### src/rtl/bmp_pixel_streamer_if.sv
// bmp_pixel_streamer_if: byte-wide synchronous read bus.
// Read data is valid one cycle after the read strobe.
interface bmp_pixel_streamer_if #(
  parameter int ADDR_W = 16
);
  logic [ADDR_W-1:0] mem_addr;
  logic              mem_rd;
  logic [7:0]        mem_data;

  modport master (
    output mem_addr,
    output mem_rd,
    input  mem_data
  );

  modport slave (
    input  mem_addr,
    input  mem_rd,
    output mem_data
  );
endinterface

### src/rtl/bmp_pixel_streamer.sv
// bmp_pixel_streamer: replays a 24-bit bottom-up BMP pixel array.
// Option BMP_TEST_PATTERN_EN adds a memory-free test pattern source.
module bmp_pixel_streamer #(
  parameter int IMG_W     = 128,
  parameter int IMG_H     = 128,
  parameter int BASE_ADDR = 54,
  parameter int ADDR_W    = 16
) (
  input  logic       clk,
  input  logic       rst,
  input  logic       start_i,
  input  logic       hold_i,
`ifdef BMP_TEST_PATTERN_EN
  input  logic       test_pattern_i,
`endif
  bmp_pixel_streamer_if.master mem,
  output logic [7:0] red_o,
  output logic [7:0] green_o,
  output logic [7:0] blue_o,
  output logic       cam_done_o,
  output logic       frame_done_o,
  output logic       busy_o
);

  localparam int S   = ((3 * IMG_W + 3) / 4) * 4;
  localparam int CW  = (IMG_W > 1) ? $clog2(IMG_W) : 1;
  localparam int RW  = (IMG_H > 1) ? $clog2(IMG_H) : 1;
  localparam int AFW = (ADDR_W > 32) ? ADDR_W : 32;

  localparam logic [CW-1:0] COL_LAST = CW'(IMG_W - 1);
  localparam logic [RW-1:0] ROW_LAST = RW'(IMG_H - 1);

  localparam logic [2:0] IDLE  = 3'd0;
  localparam logic [2:0] RD_B  = 3'd1;
  localparam logic [2:0] RD_G  = 3'd2;
  localparam logic [2:0] RD_R  = 3'd3;
  localparam logic [2:0] LAT_R = 3'd4;

  logic [2:0]    state_q, state_d;
  logic [CW-1:0] col_q, col_d;
  logic [RW-1:0] row_q, row_d;
  logic [7:0]    blue_cap_q, green_cap_q;
  logic [7:0]    red_q, green_q, blue_q;
  logic          cam_q, fdone_q;
  logic          last_px;
  logic          rd_en;
  logic [1:0]    byte_sel;
  logic [AFW-1:0] addr_full;

`ifdef BMP_TEST_PATTERN_EN
  logic tp_q, tp_d;
`endif

  assign last_px = (row_q == ROW_LAST) && (col_q == COL_LAST);

  // Byte offset within the BGR triplet for the read in flight
  always_comb begin
    byte_sel = 2'd0;
    unique case (1'b1)
      (state_q == RD_G): byte_sel = 2'd1;
      (state_q == RD_R): byte_sel = 2'd2;
      default:           byte_sel = 2'd0;
    endcase
  end

  // Rows are stored bottom-up, so output row r maps to line H-1-r
  assign addr_full = AFW'(BASE_ADDR)
                   + (AFW'(ROW_LAST) - AFW'(row_q)) * AFW'(S)
                   + AFW'(col_q) * AFW'(3)
                   + AFW'(byte_sel);

  // Read strobe: suppressed under backpressure or pattern mode
  always_comb begin
    rd_en = 1'b0;
    unique case (1'b1)
      (state_q == RD_B): rd_en = !hold_i;
      (state_q == RD_G): rd_en = 1'b1;
      (state_q == RD_R): rd_en = 1'b1;
      default:           rd_en = 1'b0;
    endcase
`ifdef BMP_TEST_PATTERN_EN
    if (tp_q) rd_en = 1'b0;
`endif
  end

  assign mem.mem_rd   = rd_en;
  assign mem.mem_addr = rd_en ? addr_full[ADDR_W-1:0]
                              : '0;

  // Next state and pixel counters
  always_comb begin
    state_d = state_q;
    col_d   = col_q;
    row_d   = row_q;
`ifdef BMP_TEST_PATTERN_EN
    tp_d    = tp_q;
`endif
    unique case (state_q)
      IDLE: begin
        if (start_i && !fdone_q) begin
          state_d = RD_B;
`ifdef BMP_TEST_PATTERN_EN
          tp_d    = test_pattern_i;
`endif
        end
      end
      RD_B: if (!hold_i) state_d = RD_G;
      RD_G: state_d = RD_R;
      RD_R: state_d = LAT_R;
      LAT_R: begin
        if (last_px) begin
          state_d = IDLE;
          col_d   = '0;
          row_d   = '0;
        end else if (col_q == COL_LAST) begin
          state_d = RD_B;
          col_d   = '0;
          row_d   = row_q + 1'b1;
        end else begin
          state_d = RD_B;
          col_d   = col_q + 1'b1;
        end
      end
      default: state_d = IDLE;
    endcase
  end

  // State and counter registers
  always_ff @(posedge clk or negedge rst) begin
    if (!rst) begin
      state_q <= IDLE;
      col_q   <= '0;
      row_q   <= '0;
    end else begin
      state_q <= state_d;
      col_q   <= col_d;
      row_q   <= row_d;
    end
  end

`ifdef BMP_TEST_PATTERN_EN
  // Pattern mode latched at frame start
  always_ff @(posedge clk or negedge rst) begin
    if (!rst) tp_q <= 1'b0;
    else      tp_q <= tp_d;
  end
`endif

  // Byte capture and pixel output registers
  always_ff @(posedge clk or negedge rst) begin
    if (!rst) begin
      blue_cap_q  <= '0;
      green_cap_q <= '0;
      red_q       <= '0;
      green_q     <= '0;
      blue_q      <= '0;
      cam_q       <= 1'b0;
      fdone_q     <= 1'b0;
    end else begin
      cam_q   <= 1'b0;
      fdone_q <= 1'b0;
      if (state_q == RD_G) blue_cap_q  <= mem.mem_data;
      if (state_q == RD_R) green_cap_q <= mem.mem_data;
      if (state_q == LAT_R) begin
        cam_q   <= 1'b1;
        fdone_q <= last_px;
        red_q   <= mem.mem_data;
        green_q <= green_cap_q;
        blue_q  <= blue_cap_q;
`ifdef BMP_TEST_PATTERN_EN
        if (tp_q) begin
          red_q   <= 8'(col_q);
          green_q <= 8'(row_q);
          blue_q  <= 8'(col_q) + 8'(row_q);
        end
`endif
      end
    end
  end

  assign red_o        = red_q;
  assign green_o      = green_q;
  assign blue_o       = blue_q;
  assign cam_done_o   = cam_q;
  assign frame_done_o = fdone_q;
  assign busy_o       = (state_q != IDLE) || fdone_q;

endmodule

### src/flat_wrapper.sv
// flat-port wrapper written by rule: the top's interface ports become plain ports
module bmp_pixel_streamer_flat 
#(
  parameter int IMG_W     = 128,
  parameter int IMG_H     = 128,
  parameter int BASE_ADDR = 54,
  parameter int ADDR_W    = 16
)
  (clk, rst, start_i, hold_i, red_o, green_o, blue_o, cam_done_o, frame_done_o, busy_o, mem_mem_addr, mem_mem_rd, mem_mem_data);
  bmp_pixel_streamer_if #(.ADDR_W(ADDR_W)) mem_i ();
  input  logic clk;
  input  logic rst;
  input  logic start_i;
  input  logic hold_i;
  output logic [7:0] red_o;
  output logic [7:0] green_o;
  output logic [7:0] blue_o;
  output logic cam_done_o;
  output logic frame_done_o;
  output logic busy_o;
  output wire logic [$bits(mem_i.mem_addr)-1:0] mem_mem_addr;
  output wire logic [$bits(mem_i.mem_rd)-1:0] mem_mem_rd;
  input wire logic [$bits(mem_i.mem_data)-1:0] mem_mem_data;
  assign mem_mem_addr = mem_i.mem_addr;
  assign mem_mem_rd = mem_i.mem_rd;
  assign mem_i.mem_data = mem_mem_data;
  bmp_pixel_streamer #(.IMG_W(IMG_W), .IMG_H(IMG_H), .BASE_ADDR(BASE_ADDR), .ADDR_W(ADDR_W)) u_core (.clk(clk), .rst(rst), .start_i(start_i), .hold_i(hold_i), .mem(mem_i), .red_o(red_o), .green_o(green_o), .blue_o(blue_o), .cam_done_o(cam_done_o), .frame_done_o(frame_done_o), .busy_o(busy_o));
endmodule
### config.mk
export PLATFORM = ihp-sg13g2
export DESIGN_NAME = bmp_pixel_streamer_flat
export DESIGN_NICKNAME = d
export VERILOG_FILES = /design/src/rtl/bmp_pixel_streamer_if.sv /design/src/rtl/bmp_pixel_streamer.sv /design/src/flat_wrapper.sv
export SDC_FILE = /design/constraint.sdc
export NUM_CORES = 1
export LEC_CHECK = 0
export BUFFER_PORTS_ARGS = -buffer_cell sg13g2_buf_2
export CELL_PAD_IN_SITES_DETAIL_PLACEMENT = 1
export CELL_PAD_IN_SITES_GLOBAL_PLACEMENT = 1
export CORE_UTILIZATION = 45
export DETAILED_ROUTE_END_ITERATION = 10
export PLACE_DENSITY_LB_ADDON = 0.12
export SLEW_MARGIN = 40
export SYNTH_ARGS = -nofsm -noshare
export SYNTH_HDL_FRONTEND = slang
export SYNTH_SLANG_ARGS = --single-unit
### constraint.sdc
create_clock -name clk -period 2 [get_ports clk]
set_input_delay 0.2 -clock clk [delete_from_list [all_inputs] [get_ports clk]]
set_output_delay 0.2 -clock clk [all_outputs]
set_load 0.02 [all_outputs]
==> results of run 1 <==
power breakdown:
group          internal [W]  switching (W)
Clock              0.000609       0.000349
Combinational      0.000703       0.000789
Sequential          0.00223       0.000186
Total               0.00354        0.00132
cell type report:
type                    instances  area, µm²  area share, %
flip-flops and latches         59       2890           42.4
clock buffers                  17        392           5.75
clock inverters                 5       27.2          0.400
repair buffers                102        851           12.5
multi-input cells             225       2570           37.8
inverters                      14       76.2           1.12
metal layers:
| layer | GRT usage, % | vias up |
|---|---|---|
| Metal3 | 11.4 | 27 |
| Metal5 | 0 | - |
| Metal4 | 0 | 0 |
| Metal2 | 19.2 | 1158 |
| Metal1 | - | 1333 |
worst max-delay path by stage:
stage                          from          endpoint  slack (ps)  cells after the start
finish              u_core.col_q[1]  mem_mem_addr[14]         130                      7
global route        u_core.row_q[0]  mem_mem_addr[14]         -50                      8
CTS                 u_core.col_q[1]  mem_mem_addr[14]          30                      7
detailed placement  u_core.col_q[0]  mem_mem_addr[14]         380                      8
global placement    u_core.col_q[0]  mem_mem_addr[14]         450                      8
floorplan           u_core.col_q[4]  mem_mem_addr[14]         640                      7
synthesized netlist by cell type, drive strengths merged (4+ instances only):
master / n
a21oi: 9
nor3: 4
buf: 23
xnor2: 23
nor2: 35
xor2: 6
nor2b: 11
o21ai: 21
or2: 4
nor4: 4
nand2b: 7
nand2: 22
and2: 5
dfrbpq: 59
inv: 14
nand3: 6
a22oi: 13
mux2: 41
flip-flops by register name, summed over array words and instances (netlist names):
name and cells:
u_core.frame_done_o 1, u_core.red_o 8, u_core.cam_done_o 1, u_core.green_cap_q 8
u_core.green_o 8, u_core.col_q 7, u_core.row_q 7, u_core.state_q 3
u_core.blue_o 8, u_core.blue_cap_q 8
timing repair:
action                     4_1_cts  5_1_grt
gates resized for setup          0        6
setup buffers                    0        8
setup endpoints to repair        0        7
hold buffers                     0        0
layout by cell type (no fill, tap or decap), types with 2 or more instances in the layout:
cell type,n
buf_2,61
dfrbpq_1,59
mux2_1,41
buf_1,41
nor2_1,35
xnor2_1,23
o21ai_1,21
nand2_1,20
inv_1,19
buf_8,16
a22oi_1,13
nor2b_1,11
a21oi_1,9
nand3_1,6
nand2b_1,6
xor2_1,6
and2_1,5
or2_1,4
nor3_1,4
nand4_1,3
nor4_1,3
nand2_2,2
nand3b_1,2
a221oi_1,2
and3_1,2
a21o_1,2
or4_1,2
per-stage QoR:
stage / hold WS, ps / setup WS (ps)
after floorplan: 297 / 642
after detailed placement: 309 / 378
after global placement: 308 / 450
final: 51.3 / 128
after CTS: 43.9 / 32.6
after global routing: 16.5 / -51.9
kinds of logic after synthesis:
logic type,Yosys count,synth area share [%]
AO/OA/AOI/OAI,47,8.12
XOR/XNOR,29,7.31
buffers and inverters,37,5.20
flip-flops,59,50.2
multiplexers,41,12.9
AND/OR/NAND/NOR,108,16.3
==> metrics.csv, run 1 <==
metric,value,unit
Routed Metal2 length,6.36,mm
total gr overflow,0,
clk sink count,59,
drt wl/cell,26.9,µm
data required time at the worst endpoint,1800,ps
"Avg Cell Area, Syn",17.9,µm²
Non-Filler Instances,422,
Setup-failing EPs final,0,
initial antenna violation count,0,
setup tns final,0,ps
Mapped Area,5760,µm²
Tot Pwr,0.00486,W
routed wire length,11.4,mm
share of cells above drive strength 1,19.4,%
startpoint types,flop,
final HPWL from detailed placement,8.67,mm
vias in the first global route,2769,
first-pass iteration count of the detailed router,4,
Crit path largest cell delay,270,ps
Slew headroom,88.0,%
CTS tree,done,
H-tree depth,4,
register area share after synthesis,50.2,%
Crit Path Class,flop to primary output,
final net count,431,
Cells after DPL,392,
final hold viol count,0,
pins over their fanout limit,1,
core footprint,12400,µm²
GR Util All Layers,7.42,%
CP endpoint kind,primary output,
clk slew on worst S/H paths,30,ps
critical path peak fanout,8,
die boundary width,148,µm
status,finished with violations,
Fmax achieved,0.534,GHz
failing checks,max-fanout violations,
Crit path max-delay family,compound AO/OA/AOI/OAI gates,
Ys Warns,1,
P_leak,354,nW
CP bufs+invs,1,
placed cell area,6320,µm²
Synth top area share,50.2,%
later-pin clock latency in the skew report,330,ps
Initial Util,46.6,%
Netlist cell types,31,
Max-cap violations,0,
# IOs,56,
CP cell instances,"nand2_2, o21ai_1, a22oi_1, a22oi_1, nand2_1, a221oi_1, buf_2",
P&R area growth vs syn,18.2,%
max layer used,Metal4,
Post-Syn Instances,321,
dominant cell type by area after synthesis,dfrbpq_1,
Clock Tree Root,buf_4,
reg2reg start,u_core.state_q[1],
Metal3 routed WL,4.87,mm
most frequent CP cell,a22oi_1,
Final GP Congestion,0.493,
Final Cell Area,6810,µm²
via/cell ratio,5.97,
top area cells in the synthesized netlist,"dfrbpq_1 (50%), mux2_1 (13%), xnor2_1 (5.8%)",
"antenna viol nets, final",0,
Die Footprint,21900,µm²
TritonCTS buffer count,17,
Slew @ Worst Pin,302,ps
Clock Path Buffers,2,
Peak VDD IR,8.48,mV
RSZ-0062 raised after global routing,true,
# diodes,0,
Tap Cells,0,
fin crit share,93.6,%
prevailing post-synth register cell,dfrbpq_1,
CP arrival,1670,ps
row count,29,
"reg-to-reg slack, setup",460,ps
#FFs+latches synth,59,
PortBufs,55,
hold crit path type,input port to asynchronous set/reset pin,
CP max-delay cell,dfrbpq_1,
Final Critical Period,1870,ps
fill count,807,
first-pass GRT wire length,18.2,mm
largest net degree at the start of global routing,17,
DR vias,2518,
die height,148,µm
Detailed Route Iter0 Violations,95,
Finished Core Util,55.1,%
pwr/cell area,714,nW/µm²
drt drc,0,
skew final,5.28,ps
"Slew Viols, Final",0,
Syn Nets,333,
worst reg2reg path depth,7,
Metal4 WL post-DR,134,µm
RR Endpoint,u_core.row_q[6],
No activity file was read; power rests on OpenSTA's default activity.
==> inputs of run 2 (changes only) <==
--- a/config.mk
+++ b/config.mk
@@ -8,7 +8,7 @@
 export BUFFER_PORTS_ARGS = -buffer_cell sg13g2_buf_2
 export CELL_PAD_IN_SITES_DETAIL_PLACEMENT = 1
 export CELL_PAD_IN_SITES_GLOBAL_PLACEMENT = 1
-export CORE_UTILIZATION = 45
+export CORE_UTILIZATION = 41
 export DETAILED_ROUTE_END_ITERATION = 10
 export PLACE_DENSITY_LB_ADDON = 0.12
 export SLEW_MARGIN = 40
==> constraint.sdc (replaced) <==
create_clock -name clk -period 1.6 [get_ports clk]
set_input_delay 0.16 -clock clk [delete_from_list [all_inputs] [get_ports clk]]
set_output_delay 0.16 -clock clk [all_outputs]
set_load 0.02 [all_outputs]
==> run 2 against run 1 <==
Effect of this change: the flow finishes with violations (max-fanout violations, negative setup slack); flip-flop and latch count stayed put; hold slack worse by 8.8 ps; worst setup slack worse by 240 ps; count of clock-buffer cells in the layout stayed put; sequential share of layout area is 2.7 points lower; critical path type unchanged.
==> metrics.csv, run 2 (synthesis gave the netlist of run 1 again) <==
metric,value,unit,change
CP arrival,1550,ps,was 1670 ps
vias in the first global route,2922,,was 2769
status,finished with violations,,unchanged
die boundary width,154,µm,was 148 µm
Fmax achieved,0.583,GHz,
RR Endpoint,u_core.row_q[6],,unchanged
# IOs,56,,unchanged
routed wire length,11.8,mm,was 11.4 mm
Setup WS pre-CTS,130,ps,was 378 ps
Slew headroom,88.6,%,was 88.0%
Final Cell Area,7330,µm²,was 6810 µm²
GR peak layer,Metal2,,unchanged
Die Footprint,23600,µm²,was 21900 µm²
drt drc,0,,unchanged
first-pass GRT wire length,18.6,mm,was 18.2 mm
data required time at the worst endpoint,1440,ps,was 1800 ps
final hold viol count,0,,unchanged
worst reg2reg path depth,8,,was 7
setup tns final,-575,ps,was 0 ps
critical path peak fanout,4,,was 8
placed cell area,6410,µm²,was 6320 µm²
P_leak,389,nW,was 354 nW
Crit Path Class,flop to primary output,,unchanged
share of cells above drive strength 1,27.8,%,was 19.4%
die height,154,µm,was 148 µm
pwr/cell area,862,nW/µm²,was 714 nW/µm²
Metal4 usage,0,%,unchanged
GRT Metal3 Usage,11.1,%,was 11.4%
via/cell ratio,5.76,,was 5.97
hold crit path type,input port to flop,,was input port to asynchronous set/reset pin
DR vias,2610,,was 2518
initial antenna violation count,0,,unchanged
Setup-failing EPs final,9,,was 0
H-tree depth,4,,unchanged
worst setup path start,u_core.state_q[2],,was u_core.col_q[1]
"antenna viol nets, final",0,,unchanged
fin crit share,107,%,
"commonest non-fill, non-tap cell in the layout",buf_2,,unchanged
Hold Crit Depth,2,,
Tap Cells,0,,unchanged
drt wl/cell,26.0,µm,was 26.9 µm
CTS tree,done,,unchanged
pins over their fanout limit,1,,unchanged
Final Worst Setup Slack,-114,ps,was 128 ps
startpoint types,flop,,unchanged
"Slew Viols, Final",0,,unchanged
Final GP Congestion,0.482,,was 0.493
Clock Tree Root,buf_4,,unchanged
skew final,2.47,ps,was 5.28 ps
final net count,462,,was 431
Clock Path Buffers,2,,unchanged
hold path endpoint,u_core.blue_cap_q[0],,
"commonest non-fill, non-tap cells in the layout","buf_2 (67), buf_1 (51), dfrbpq_1 (45)",,"was buf_2 (61), dfrbpq_1 (59), mux2_1 (41), buf_1 (41), nor2_1 (35)"
failing checks,"max-fanout violations, negative setup slack",,was max-fanout violations
CP endpoint kind,primary output,,unchanged
TritonCTS buffer count,17,,unchanged
Final Critical Period,1710,ps,
RSZ-0062 raised after global routing,true,,unchanged
Peak VDD IR,9.92,mV,was 8.48 mV
# diodes,0,,unchanged
Detailed Route Iter0 Violations,83,,was 95
largest net degree at the start of global routing,17,,unchanged
GR Util All Layers,6.85,%,was 7.42%
"reg-to-reg slack, setup",190,ps,was 460 ps
core footprint,13400,µm²,was 12400 µm²
final HPWL from detailed placement,8.44,mm,was 8.67 mm
clk sink count,59,,unchanged
Max-cap violations,0,,unchanged
reg2reg start,u_core.state_q[1],,unchanged
Slew @ Worst Pin,286,ps,was 302 ps
min-delay src,mem_mem_data[0],,
row count,30,,was 29
clk slew on worst S/H paths,30,ps,about the same
Initial Util,43.0,%,was 46.6%
later-pin clock latency in the skew report,330,ps,about the same
PortBufs,55,,unchanged
Metal2 Use GR,17.0,%,was 19.2%
first-pass iteration count of the detailed router,4,,unchanged
P&R area growth vs syn,27.2,%,was 18.2%
total gr overflow,0,,unchanged
## run 2: final cells by class
class,count,area (µm²)
clock buffers,17,392
repair buffers,133,1290
fillers,867,6060
clock inverters,5,27.2
inverters,14,79.8
flip-flops and latches,59,2920
multi-input cells,225,2630
## run 2: timing repair
item	4_1_cts	5_1_grt
endpoints found under the setup margin	14	15
hold endpoints to repair	0	2
setup buffers	46	13
hold buffers	0	1
pin swaps	19	25
resized for setup	37	19
## run 2: how the worst max path moves through the flow
| stage | end | slack [ps] | depth (start not counted) |
|---|---|---|---|
| 6_report | mem_mem_addr[14] | -110 | 7 |
| 5_1_grt | mem_mem_addr[14] | -290 | 8 |
| 4_1_cts | mem_mem_addr[14] | -80 | 8 |
| 3_5_place_dp | mem_mem_addr[14] | 130 | 8 |
| 3_3_place_gp | mem_mem_addr[14] | 170 | 8 |
| 2_1_floorplan | mem_mem_addr[14] | 280 | 7 |
## run 2: per-layer routing
metal / routed length, µm / vias to the layer above / part of all wire [%]
Metal1: - / 1397 / -
Metal3: 5050 / 24 / 43
Metal5: 61 / - / 0.52
Metal4: 125 / 5 / 1.1
Metal2: 6520 / 1184 / 55
## run 2: power by group
part           switching, W  internal (W)
sequential         0.000217       0.00280
clock              0.000424      0.000760
combinational       0.00104       0.00107
total               0.00168       0.00463
## run 2: metrics by stage
stage	cells	util (%)	hold slack (ps)	power (W)
floorplan	321	-	257	0.00423
global placement	403	47.9	305	0.00489
detailed placement	403	47.9	309	0.00493
CTS	444	53.2	7.18	0.00625
global route	453	54.7	13.4	0.00665
finish	453	54.7	42.5	0.00632
## run 2: critical path, stage by stage, from the launching register on
cell and delay (ps):
dfrbpq_2 190, nand3b_1 130, a22oi_1 150, nand3_1 170, a22oi_1 200, nand2_1 110
a221oi_1 140, buf_2 130
